### config.mk
export PLATFORM = ihp-sg13g2
export DESIGN_NAME = bubble_sort_seq
export DESIGN_NICKNAME = d
export VERILOG_FILES = /design/src/rtl/sort_pkg.sv /design/src/rtl/sort_cmp_swap.sv /design/src/rtl/bubble_sort_seq.sv
export SDC_FILE = /design/constraint.sdc
export NUM_CORES = 1
export LEC_CHECK = 0
export ABC_AREA = 1
export BUFFER_PORTS_ARGS = -buffer_cell sg13g2_buf_4
export CAP_MARGIN = 5
export CORE_MARGIN = 30
export CORE_UTILIZATION = 55
export DETAILED_ROUTE_END_ITERATION = 12
export PLACE_DENSITY = 0.72
export SKIP_CTS_REPAIR_TIMING = 1
export SYNTH_ARGS = -nofsm -noshare
export SYNTH_HDL_FRONTEND = slang
export SYNTH_SLANG_ARGS = --single-unit
### constraint.sdc
create_clock -name clockcito -period 2.91 [get_ports clockcito]
set_input_delay 0.291 -clock clockcito [delete_from_list [all_inputs] [get_ports clockcito]]
set_output_delay 0.291 -clock clockcito [all_outputs]
set_load 0.05 [all_outputs]
### src/rtl/sort_pkg.sv
// sort_pkg: shared FSM encoding and sizing helper for the sequential bubble sorter
package sort_pkg;
  typedef enum logic [1:0] {
    S_IDLE = 2'd0,
    S_SORT = 2'd1,
    S_DONE = 2'd2
  } state_t;
  function automatic int sw_width(input int depth);
    return $clog2(depth * (depth - 1) / 2 + 1);
  endfunction
endpackage

### src/rtl/sort_cmp_swap.sv
// sort_cmp_swap: one compare-exchange cell; equal operands never swap
module sort_cmp_swap #(
  parameter int WIDTH = 5
) (
  input  logic [WIDTH-1:0] a,
  input  logic [WIDTH-1:0] b,
  input  logic             desc,
  output logic [WIDTH-1:0] lo,
  output logic [WIDTH-1:0] hi,
  output logic             swap
);
  always_comb begin
    swap = desc ? (a < b) : (a > b);
    lo   = swap ? b : a;
    hi   = swap ? a : b;
  end
endmodule

### src/rtl/bubble_sort_seq.sv
// bubble_sort_seq: in-place bubble sorter, one compare-swap per clock with early exit
module bubble_sort_seq
  import sort_pkg::*;
#(
  parameter  int WIDTH = 5,
  parameter  int DEPTH = 16,
  localparam int PW    = $clog2(DEPTH),
  localparam int SW    = sw_width(DEPTH)
) (
  input  logic             clockcito,
  input  logic             reset_n,
  input  logic [WIDTH-1:0] dato,
  input  logic [PW-1:0]    pos,
  input  logic             almacenar,
  input  logic             ordenar,
  input  logic             descendente,
  output logic [WIDTH-1:0] resultado,
  output logic             ocupado,
  output logic             listo,
  output logic [SW-1:0]    intercambios
);
  localparam logic [PW-1:0] ONE   = PW'(1);
  localparam logic [PW-1:0] LAST0 = PW'(DEPTH - 2);
  localparam logic [PW:0]   DEP   = (PW + 1)'(DEPTH);
  state_t           state_q, state_d;
  logic [WIDTH-1:0] vec_q [DEPTH];
  logic [WIDTH-1:0] vec_d [DEPTH];
  logic [PW-1:0]    p_q, p_d, j_q, j_d, j_nx;
  logic             swp_q, swp_d, desc_q, desc_d;
  logic [SW-1:0]    intercambios_q, intercambios_d;
  logic [WIDTH-1:0] resultado_q, resultado_d, lo, hi;
  logic             ocupado_q, ocupado_d, listo_q, listo_d, swap, in_range;
  assign j_nx     = j_q + ONE;
  assign in_range = {1'b0, pos} < DEP;
  sort_cmp_swap #(.WIDTH(WIDTH)) u_cmp (
    .a   (vec_q[j_q]),
    .b   (vec_q[j_nx]),
    .desc(desc_q),
    .lo  (lo),
    .hi  (hi),
    .swap(swap)
  );
  always_comb begin
    state_d        = state_q;
    vec_d          = vec_q;
    p_d            = p_q;
    j_d            = j_q;
    swp_d          = swp_q;
    desc_d         = desc_q;
    intercambios_d = intercambios_q;
    if (state_q == S_IDLE) begin
      if (almacenar) begin
        if (in_range) vec_d[pos] = dato;
      end else if (ordenar) begin
        state_d        = S_SORT;
        p_d            = '0;
        j_d            = '0;
        swp_d          = 1'b0;
        intercambios_d = '0;
        desc_d         = descendente;
      end
    end else if (state_q == S_SORT) begin
      vec_d[j_q]  = lo;
      vec_d[j_nx] = hi;
      if (swap) begin
        swp_d          = 1'b1;
        intercambios_d = intercambios_q + SW'(1);
      end
      // pass boundary shrinks by one each pass; the swap of this cycle counts toward the pass
      if (j_q == LAST0 - p_q) begin
        if (!swp_d || p_q == LAST0) begin
          state_d = S_DONE;
        end else begin
          p_d   = p_q + ONE;
          j_d   = '0;
          swp_d = 1'b0;
        end
      end else begin
        j_d = j_nx;
      end
    end else begin
      state_d = S_IDLE;
    end
    ocupado_d   = state_d != S_IDLE;
    listo_d     = state_q == S_DONE;
    resultado_d = in_range ? vec_d[pos] : '0;
  end
  always_ff @(posedge clockcito or negedge reset_n) begin
    if (!reset_n) begin
      state_q        <= S_IDLE;
      vec_q          <= '{default: '0};
      p_q            <= '0;
      j_q            <= '0;
      swp_q          <= 1'b0;
      desc_q         <= 1'b0;
      intercambios_q <= '0;
      resultado_q    <= '0;
      ocupado_q      <= 1'b0;
      listo_q        <= 1'b0;
    end else begin
      state_q        <= state_d;
      vec_q          <= vec_d;
      p_q            <= p_d;
      j_q            <= j_d;
      swp_q          <= swp_d;
      desc_q         <= desc_d;
      intercambios_q <= intercambios_d;
      resultado_q    <= resultado_d;
      ocupado_q      <= ocupado_d;
      listo_q        <= listo_d;
    end
  end
  assign resultado    = resultado_q;
  assign ocupado      = ocupado_q;
  assign listo        = listo_q;
  assign intercambios = intercambios_q;
endmodule

==> results of run 1 <==
routing by layer:
metal	wire [µm]	share of wire [%]	vias to the layer above	global-route usage, %
Metal1	-	-	5695	-
Metal2	23030	40	5629	28.89
Metal4	8596	15	78	1.737
Metal3	25670	44	1085	20.76
Metal5	690	1.2	-	0.1798
area by class of cell:
| class | count | area (µm²) | area share (%) |
|---|---|---|---|
| clock buffer | 17 | 749.3 | 3.569 |
| clock inverter | 6 | 32.66 | 0.1556 |
| inverter | 117 | 709.4 | 3.379 |
| multi-input combinational | 1274 | 11150 | 53.12 |
| sequential | 106 | 5196 | 24.75 |
| timing repair buffer | 301 | 3155 | 15.03 |
registers in the layout, summed over array words and instances, names as in the netlist:
register / count
vec_q: 80
intercambios: 7
resultado: 5
j_q: 4
p_q: 4
state_q: 2
desc_q: 1
listo: 1
ocupado: 1
swp_q: 1
worst paths after layout:
kind	from	to	cells past startpoint
hold / removal	descendente	desc_q$_DFFE_PN0P_	3
min in group asynchronous	reset_n	resultado[4]$_DFF_PN0_	1
setup reg to reg	j_q[0]$_DFFE_PN0P_	resultado[2]$_DFF_PN0_	31
hold reg to reg	state_q[1]$_DFF_PN0_	state_q[1]$_DFF_PN0_	1
max in group asynchronous	reset_n	j_q[0]$_DFFE_PN0P_	4
setup / recovery	j_q[0]$_DFFE_PN0P_	resultado[2]$_DFF_PN0_	31
cell families after synthesis:
kind of cell              synth area share (%)
and+or+nand+nor                          40.29
AOI/OAI and AO/OA                        19.82
DFF                                      29.40
buffers and inverters                    9.996
xor gates and xnor gates                0.4931
cells in the final DEF (no fill, tap or decap), types with 35 or more instances in the layout:
cell / instances
buf_1: 187
a22oi_1: 85
inv_1: 103
nor2_1: 117
o21ai_1: 114
dfrbpq_1: 104
nor2_2: 53
nand2_1: 478
nand2_2: 127
buf_2: 36
buf_4: 43
a21oi_1: 144
buf_8: 35
nand3_1: 79
stage by stage:
stage / hold slack, ns / utilization (%)
finish: 0.1637 / 66.18
global route: 0.1372 / 66.18
CTS: 0.1461 / 61.87
detailed placement: 0.2820 / 59.41
global placement: 0.2823 / 59.41
floorplan: 0.2763 / -
critical path: cells and delay by family (launching register included):
family,cells,cell delay (ns)
simple gates,23,1.71
buf+inv,7,0.73
flops,1,0.21
compound gates,1,0.14
==> results.toml, run 1 <==
[clock_network]
clock_sinks = 106
cts_tree = "built"
clk_latency_ns = 0.31
cts_buffer_depth = 2
clk_pin_slew_ns = 0.03
clockRootBuffer = "buf_8"
numCtsBuffers = 17
htreeDepth = 4

[timing]
drv_fanout = 1
hold_violations = 0
finalSetupTns_ns = -0.003288
rsz0062_at_grt = "yes"
setup_viol_count_final = 1
finClkSkew_ns = 0.006020
relSlewSlack_pct = 79.29
drv_slew = 0
setup_slack_ns = -0.003288
min_period_ns = 2.913
fmax_mhz = 343.3
max_slew.worst_pin.slew_ns = 0.5193
period_share_pct = 100.1

[worst_setup_path]
path_max_fanout = 8
crit_path_max_incr_delay_ns = 0.21
cp-end-kind = "flip-flop"
ff2ff_setup_slack_ns = -0.003
start_kind = "flip-flop"
worstSetupPathType = "flip-flop to flip-flop"
critPathSlowestCell = "dfrbpq_2"
required_ns = 3.10
arrival_ns = 3.10
cpMostUsedCell = "nor2_2"

[drt]
vias_per_cell = 6.857
drt_iter0_markers = 1317
wl_per_cell_um = 31.84
first_pass_iters = 5
ant_nets = 0
vias = 12490
wl_um = 57990
drc = 0

[logic_synthesis]
synth.top_cell.area_share_pct = 29.40
synth.top_cells.by_count = "nand2_1, a21oi_1, nor2_1, o21ai_1, dfrbpq_1"
ys_types = 30
syn_nets = 1597
synth_warnings = 1
yosys-top-cells-area = "dfrbpq_1, nand2_1, a21oi_1, nor2_1, o21ai_1"
synthCells = 1583
syn_area_per_cell_um2 = 11.16
yosys_most_used_dff = "dfrbpq_1"
ys_ff_latch = 106
ys_seq_area_share_pct = 29.40
synth_most_common_cell = "nand2_1"
synth_top_cell_by_area = "dfrbpq_1"
netlist_area_um2 = 17660

[grt]
grt_pass1_vias = 11010
antenna_found_initial = 0
gr-total-overflow = 0
grt_max_degree = 17
grt_first_pass_wirelength_um = 81510
grt_util_all_layers_pct = 12.65

[worst_hold_path]
min_path_type = "input port to flip-flop"

[placed_design]
place.gp.congestion = 0.6072
dp_slack_ns = -0.1940
place_hpwl_um = 45410
placed_area_um2 = 18850
io_buffers = 27
dp_cells = 1734

[floorplan]
taps = 0
coreArea_um2 = 31720
rows = 47
die_y_um = 239.2
start_util_pct = 55.69
pin_count = 28
dieArea_um2 = 57220
die_w_um = 239.2

[cells_and_area]
design_area_um2 = 20990
antenna_cells = 0
syn_to_final_growth_pct = 18.85
drive_gt1_share_pct = 19.71
n_fill_cell = 1711
final_nets = 1831
finalNonFillerCells = 1821

[status]
outcome = "finished, violations left"
violations = "fanout limit, setup timing"

[run]
drv_cap = 0
Power of run 1 is left out: the tool's default activity adds up to more than one toggle a clock period on the data nets, which glitch-free logic cannot reach.
==> inputs of run 2 (changes only) <==
Settings changed: ABC_AREA 1 to unset.
==> results.toml, run 2 <==
[logic_synthesis]
synth_xor_area_share_pct = 1.319
ys_ff_latch = 106
synthSimpleGateAreaFrac_pct = 26.10
synthCells = 1284
synth_comb_area_leader = "simple AND/OR/NAND/NOR gates"
netlist_area_um2 = 17610
syn_nets = 1298
synth_mux_area_share_pct = 12.74
synth.top_cell.area_share_pct = 29.49
yosys-top-cells-area = "dfrbpq_1, mux4_1, o21ai_1, nor2_1, a22oi_1"
synth_most_common_cell = "o21ai_1"
synth_warnings = 1
yosys_most_used_dff = "dfrbpq_1"
syn_area_per_cell_um2 = 13.72
synth.top_cells.by_count = "o21ai_1, nor2_1, nand2_1, dfrbpq_1, a22oi_1"
ys_seq_area_share_pct = 29.49
ys_types = 36
synth_top_cell_by_area = "dfrbpq_1"
synth_compound_area_share_pct = 21.62

[placed_design]
place_hpwl_um = 49840
place.gp.congestion = 0.6829
io_buffers = 27
dp_slack_ns = -0.1334

[timing]
max_slew.worst_pin.slew_ns = 0.6306
drv_fanout = 1
period_share_pct = 99.46
setup_slack_ns = 0.01571
hold_violations = 0
relSlewSlack_pct = 74.85
rsz0062_at_grt = "yes"
finClkSkew_ns = 0.01030
drv_slew = 0
setup_viol_count_final = 0
fmax_mhz = 345.5
hold-worst-slack_ns = 0.1308
finalSetupTns_ns = 0
min_period_ns = 2.894

[floorplan]
die_y_um = 239.0
die_w_um = 239.0
pin_count = 28
dieArea_um2 = 57100
rows = 47
start_util_pct = 55.52
taps = 0
coreArea_um2 = 31720

[worst_setup_path]
cp_top_family = "simple AND/OR/NAND/NOR gates"
cpMostUsedCell = "buf_1"
rr_worst_depth = 18
worstSetupStartpoint = "j_q[3]$_DFFE_PN0P_"
crit_chain = "buf_1 -> nor2b_1 -> a22oi_1 -> and2_1 -> buf_1 -> inv_1 -> a21oi_1 -> o21ai_1 -> buf_4 -> buf_1 -> nand2_2 -> buf_1 -> a22oi_1 -> nand4_1 -> a221oi_1 -> a22oi_1 -> and4_1 -> or4_1"
path_depth = 18
ff2ff_setup_slack_ns = 0.02
r2r-start = "j_q[3]$_DFFE_PN0P_"
worstSetupPathType = "flip-flop to flip-flop"
start_kind = "flip-flop"
path_buf_inv = 6
crit_path_max_incr_delay_ns = 0.27
cp-end-kind = "flip-flop"
arrival_ns = 3.08
r2r_end = "resultado[0]$_DFF_PN0_"
critPathSlowestCell = "nor2b_1"
path_max_fanout = 5
critPathCapture = "resultado[0]$_DFF_PN0_"
required_ns = 3.10

[drt]
first_pass_iters = 5
wl_per_cell_um = 38.81
ant_nets = 0
vias = 12640
wl_metal3_um = 26500
drt_iter0_markers = 1812
vias_per_cell = 7.948
metal4_length_um = 10950
drt-metal2-wl_um = 22170
drc = 0
wl_um = 61710

[grt]
grt_first_pass_wirelength_um = 86820
grt_use_metal2_pct = 29.77
metal3_usage_pct = 22.26
top_usage_layer = "Metal2"
grt_max_degree = 17
grtUsagemetal4_pct = 3.023
antenna_found_initial = 0
grt_util_all_layers_pct = 13.60
grt_pass1_vias = 11220
gr-total-overflow = 0

[clock_network]
clock_sinks = 106
cts_tree = "built"
htreeDepth = 4
cts_buffer_depth = 2
clk_pin_slew_ns = 0.03
clk_latency_ns = 0.32
numCtsBuffers = 17
clockRootBuffer = "buf_8"

[cells_and_area]
antenna_cells = 0
final_nets = 1600
syn_to_final_growth_pct = 19.31
final_common_cell = "buf_1"
final_cell_mix = "buf_1, o21ai_1, nor2_1"
n_fill_cell = 1616
largest_register = "vec_q"
largest_reg_flops = 80
drive_gt1_share_pct = 10.25

[run]
drv_cap = 0

[status]
outcome = "finished, violations left"
violations = "fanout limit"

[worst_hold_path]
min_path_type = "input port to flip-flop"
## run 2: area by class of cell
type	count	area, µm²	share of cell area, %
clock inverters	6	32.66	0.1554
multi-input cells	994	11080	52.73
clock buffers	17	749.3	3.566
inverters	66	364.7	1.736
flip-flops and latches	106	5196	24.73
repair buffers	401	3589	17.08
## run 2: stage by stage
step	utilization (%)	instances	cell area, µm²
after floorplan	-	1284	17610
after global placement	61.30	1524	19440
after detailed placement	61.30	1524	19440
after CTS	63.76	1547	20230
after global routing	66.24	1590	21010
final	66.24	1590	21010
## run 2: worst reg2reg max path: stages, from the launching register on
cell and delay (ns):
dfrbpq_1 0.26, buf_1 0.14, nor2b_1 0.27, a22oi_1 0.13
and2_1 0.15, buf_1 0.11, inv_1 0.10, a21oi_1 0.06
o21ai_1 0.14, buf_4 0.14, buf_1 0.13, nand2_2 0.08
buf_1 0.09, a22oi_1 0.23, nand4_1 0.16, a221oi_1 0.21
a22oi_1 0.11, and4_1 0.12, or4_1 0.15
## run 2: kinds of logic (layout without fill, tap and decap cells)
group / after synthesis / in the layout
AOI/OAI and AO/OA: 367 / 367
buffers and inverters: 184 / 490
and+or+nand+nor: 538 / 538
DFF: 106 / 106
xor gates and xnor gates: 16 / 16
muxes: 73 / 73
## run 2: how the worst min path moves through the flow
stage	start	endpoint	slack, ns	cells after the start
global route	descendente	desc_q$_DFFE_PN0P_	0.08	3
CTS	descendente	desc_q$_DFFE_PN0P_	0.12	3
finish	descendente	desc_q$_DFFE_PN0P_	0.13	3
floorplan	swp_q$_DFFE_PN0P_	swp_q$_DFFE_PN0P_	0.28	2
detailed placement	p_q[0]$_DFFE_PN0P_	p_q[0]$_DFFE_PN0P_	0.29	1
global placement	p_q[0]$_DFFE_PN0P_	p_q[0]$_DFFE_PN0P_	0.28	1
## run 2: per-layer routing
layer	part of all wire [%]	vias to the layer above
Metal5	3.4	-
Metal4	18	203
Metal3	43	1442
Metal2	36	5572
Metal1	-	5421
Power of run 2 is left out for the same reason.
==> inputs of run 3 (changes only) <==
Settings changed: CORE_ASPECT_RATIO set to 1.4.
==> results.toml, run 3 (same netlist as run 2, synthesis figures left out) <==
[cells_and_area]
syn_to_final_growth_pct = 20.12
final-seq-area_um2 = 5198
final_cell_mix = "buf_1, o21ai_1, nand2_1, nor2_1, dfrbpq_1"
final_nets = 1618
antenna_cells = 0
design_area_um2 = 21160
final_common_cell = "buf_1"
largest_reg_flops = 80
multi_input_area_um2 = 11070
largest_register = "vec_q"
n_fill_cell = 1632
drive_gt1_share_pct = 10.26
fin_util_pct = 67.52

[drt]
vias = 13030
vias_per_cell = 8.101
first_pass_iters = 7
ant_nets = 0
drt_iter0_markers = 1790
wl_per_cell_um = 40.41
wl_um = 64980
drc = 0

[timing]
fmax_mhz = 335.5
setup_viol_count_final = 4
rsz0062_at_grt = "yes"
max_slew.worst_pin.slew_ns = 0.6357
finalSetupTns_ns = -0.2041
finClkSkew_ns = 0.006493
drv_slew = 0
drv_fanout = 1
min_period_ns = 2.980
period_share_pct = 102.4
hold_violations = 0
setup_slack_ns = -0.07034
relSlewSlack_pct = 74.65

[grt]
grt_max_degree = 17
antenna_found_initial = 0
grt_first_pass_wirelength_um = 90760
gr-total-overflow = 0
grt_util_all_layers_pct = 14.54
grt_pass1_vias = 11470

[placed_design]
place.gp.congestion = 0.7307
dp_slack_ns = -0.3063
placed_area_um2 = 19800
io_buffers = 27
place_hpwl_um = 52820

[status]
outcome = "finished, violations left"
violations = "fanout limit, setup timing"

[worst_setup_path]
crit_chain = "buf_8 -> buf_4 -> buf_2 -> mux4_1 -> mux4_1 -> inv_1 -> xnor2_1 -> nand2b_1 -> nor4_2 -> or3_1 -> buf_2 -> buf_8 -> mux2_2 -> a221oi_1 -> mux2_1 -> a221oi_1 -> o21ai_1 -> nand4_1"
crit_path_max_incr_delay_ns = 0.24
arrival_ns = 3.14
path_max_fanout = 8
required_ns = 3.07
cp-end-kind = "flip-flop"
critPathSlowestCell = "mux2_2"
worstSetupPathType = "flip-flop to flip-flop"
path_buf_inv = 6
cp_top_family = "multiplexers"
start_kind = "flip-flop"

[clock_network]
clk_pin_slew_ns = 0.03
clock_sinks = 106
numCtsBuffers = 17
clk_latency_ns = 0.31
htreeDepth = 4
clockRootBuffer = "buf_8"
cts_buffer_depth = 2
cts_tree = "built"

[floorplan]
die_w_um = 211.2
pin_count = 28
rows = 55
die_y_um = 271.7
coreArea_um2 = 31330
start_util_pct = 56.21
dieArea_um2 = 57400
taps = 0

[worst_hold_path]
min_path_type = "input port to flip-flop"

[run]
drv_cap = 0
==> run 3: changes by cell type in the layout (fill, tap and decap cells not counted), moves of 3 or more <==
cell     delta
nor3_2      -3
buf_4       -4
buf_1      +11
nand2_1     +3
nor3_1      +3
buf_2       +7
nand2_2     -3
mux2_2      +3
buf_8       +5
mux2_1      -3
==> run 3: worst min-delay path, cell delays in order <==
cell and delay [ns]:
buf_4 0.06, nand2_1 0.03, o21ai_1 0.04
==> run 3: metrics by stage <==
stage               instances  hold slack, ns
detailed placement       1548          0.3058
finish                   1608          0.1465
global placement         1548          0.3000
floorplan                1284          0.2787
global route             1608          0.1408
CTS                      1571          0.1161
==> run 3: per-layer routing <==
metal	up-vias	part of all wire, %	wire length, µm	track usage (%)
Metal5	-	1.5	994	0.07243
Metal4	145	23	14820	6.712
Metal3	1563	38	24510	19.81
Metal2	5856	38	24660	33.94
Metal1	5463	-	-	-
==> run 3: worst paths after layout <==
| path | start | to | slack (ns) | depth (start not counted) |
|---|---|---|---|---|
| max | j_q[1]$_DFFE_PN0P_ | resultado[3]$_DFF_PN0_ | -0.07 | 18 |
| min | descendente | desc_q$_DFFE_PN0P_ | 0.15 | 3 |
| max reg2reg | j_q[1]$_DFFE_PN0P_ | resultado[3]$_DFF_PN0_ | -0.07 | 18 |
| min reg2reg | swp_q$_DFFE_PN0P_ | swp_q$_DFFE_PN0P_ | 0.31 | 2 |
| max in group asynchronous | reset_n | vec_q[39]$_DFF_PN0_ | 1.92 | 4 |
| min in group asynchronous | reset_n | vec_q[55]$_DFF_PN0_ | 0.19 | 1 |
==> run 3: area by class of cell <==
| class | count | share of cell area (%) |
|---|---|---|
| multi-input combinational | 994 | 52.31 |
| sequential | 106 | 24.57 |
| timing repair buffer | 419 | 17.71 |
| clock buffer | 17 | 3.542 |
| inverter | 66 | 1.715 |
| clock inverter | 6 | 0.1544 |
Power of run 3 is left out for the same reason.
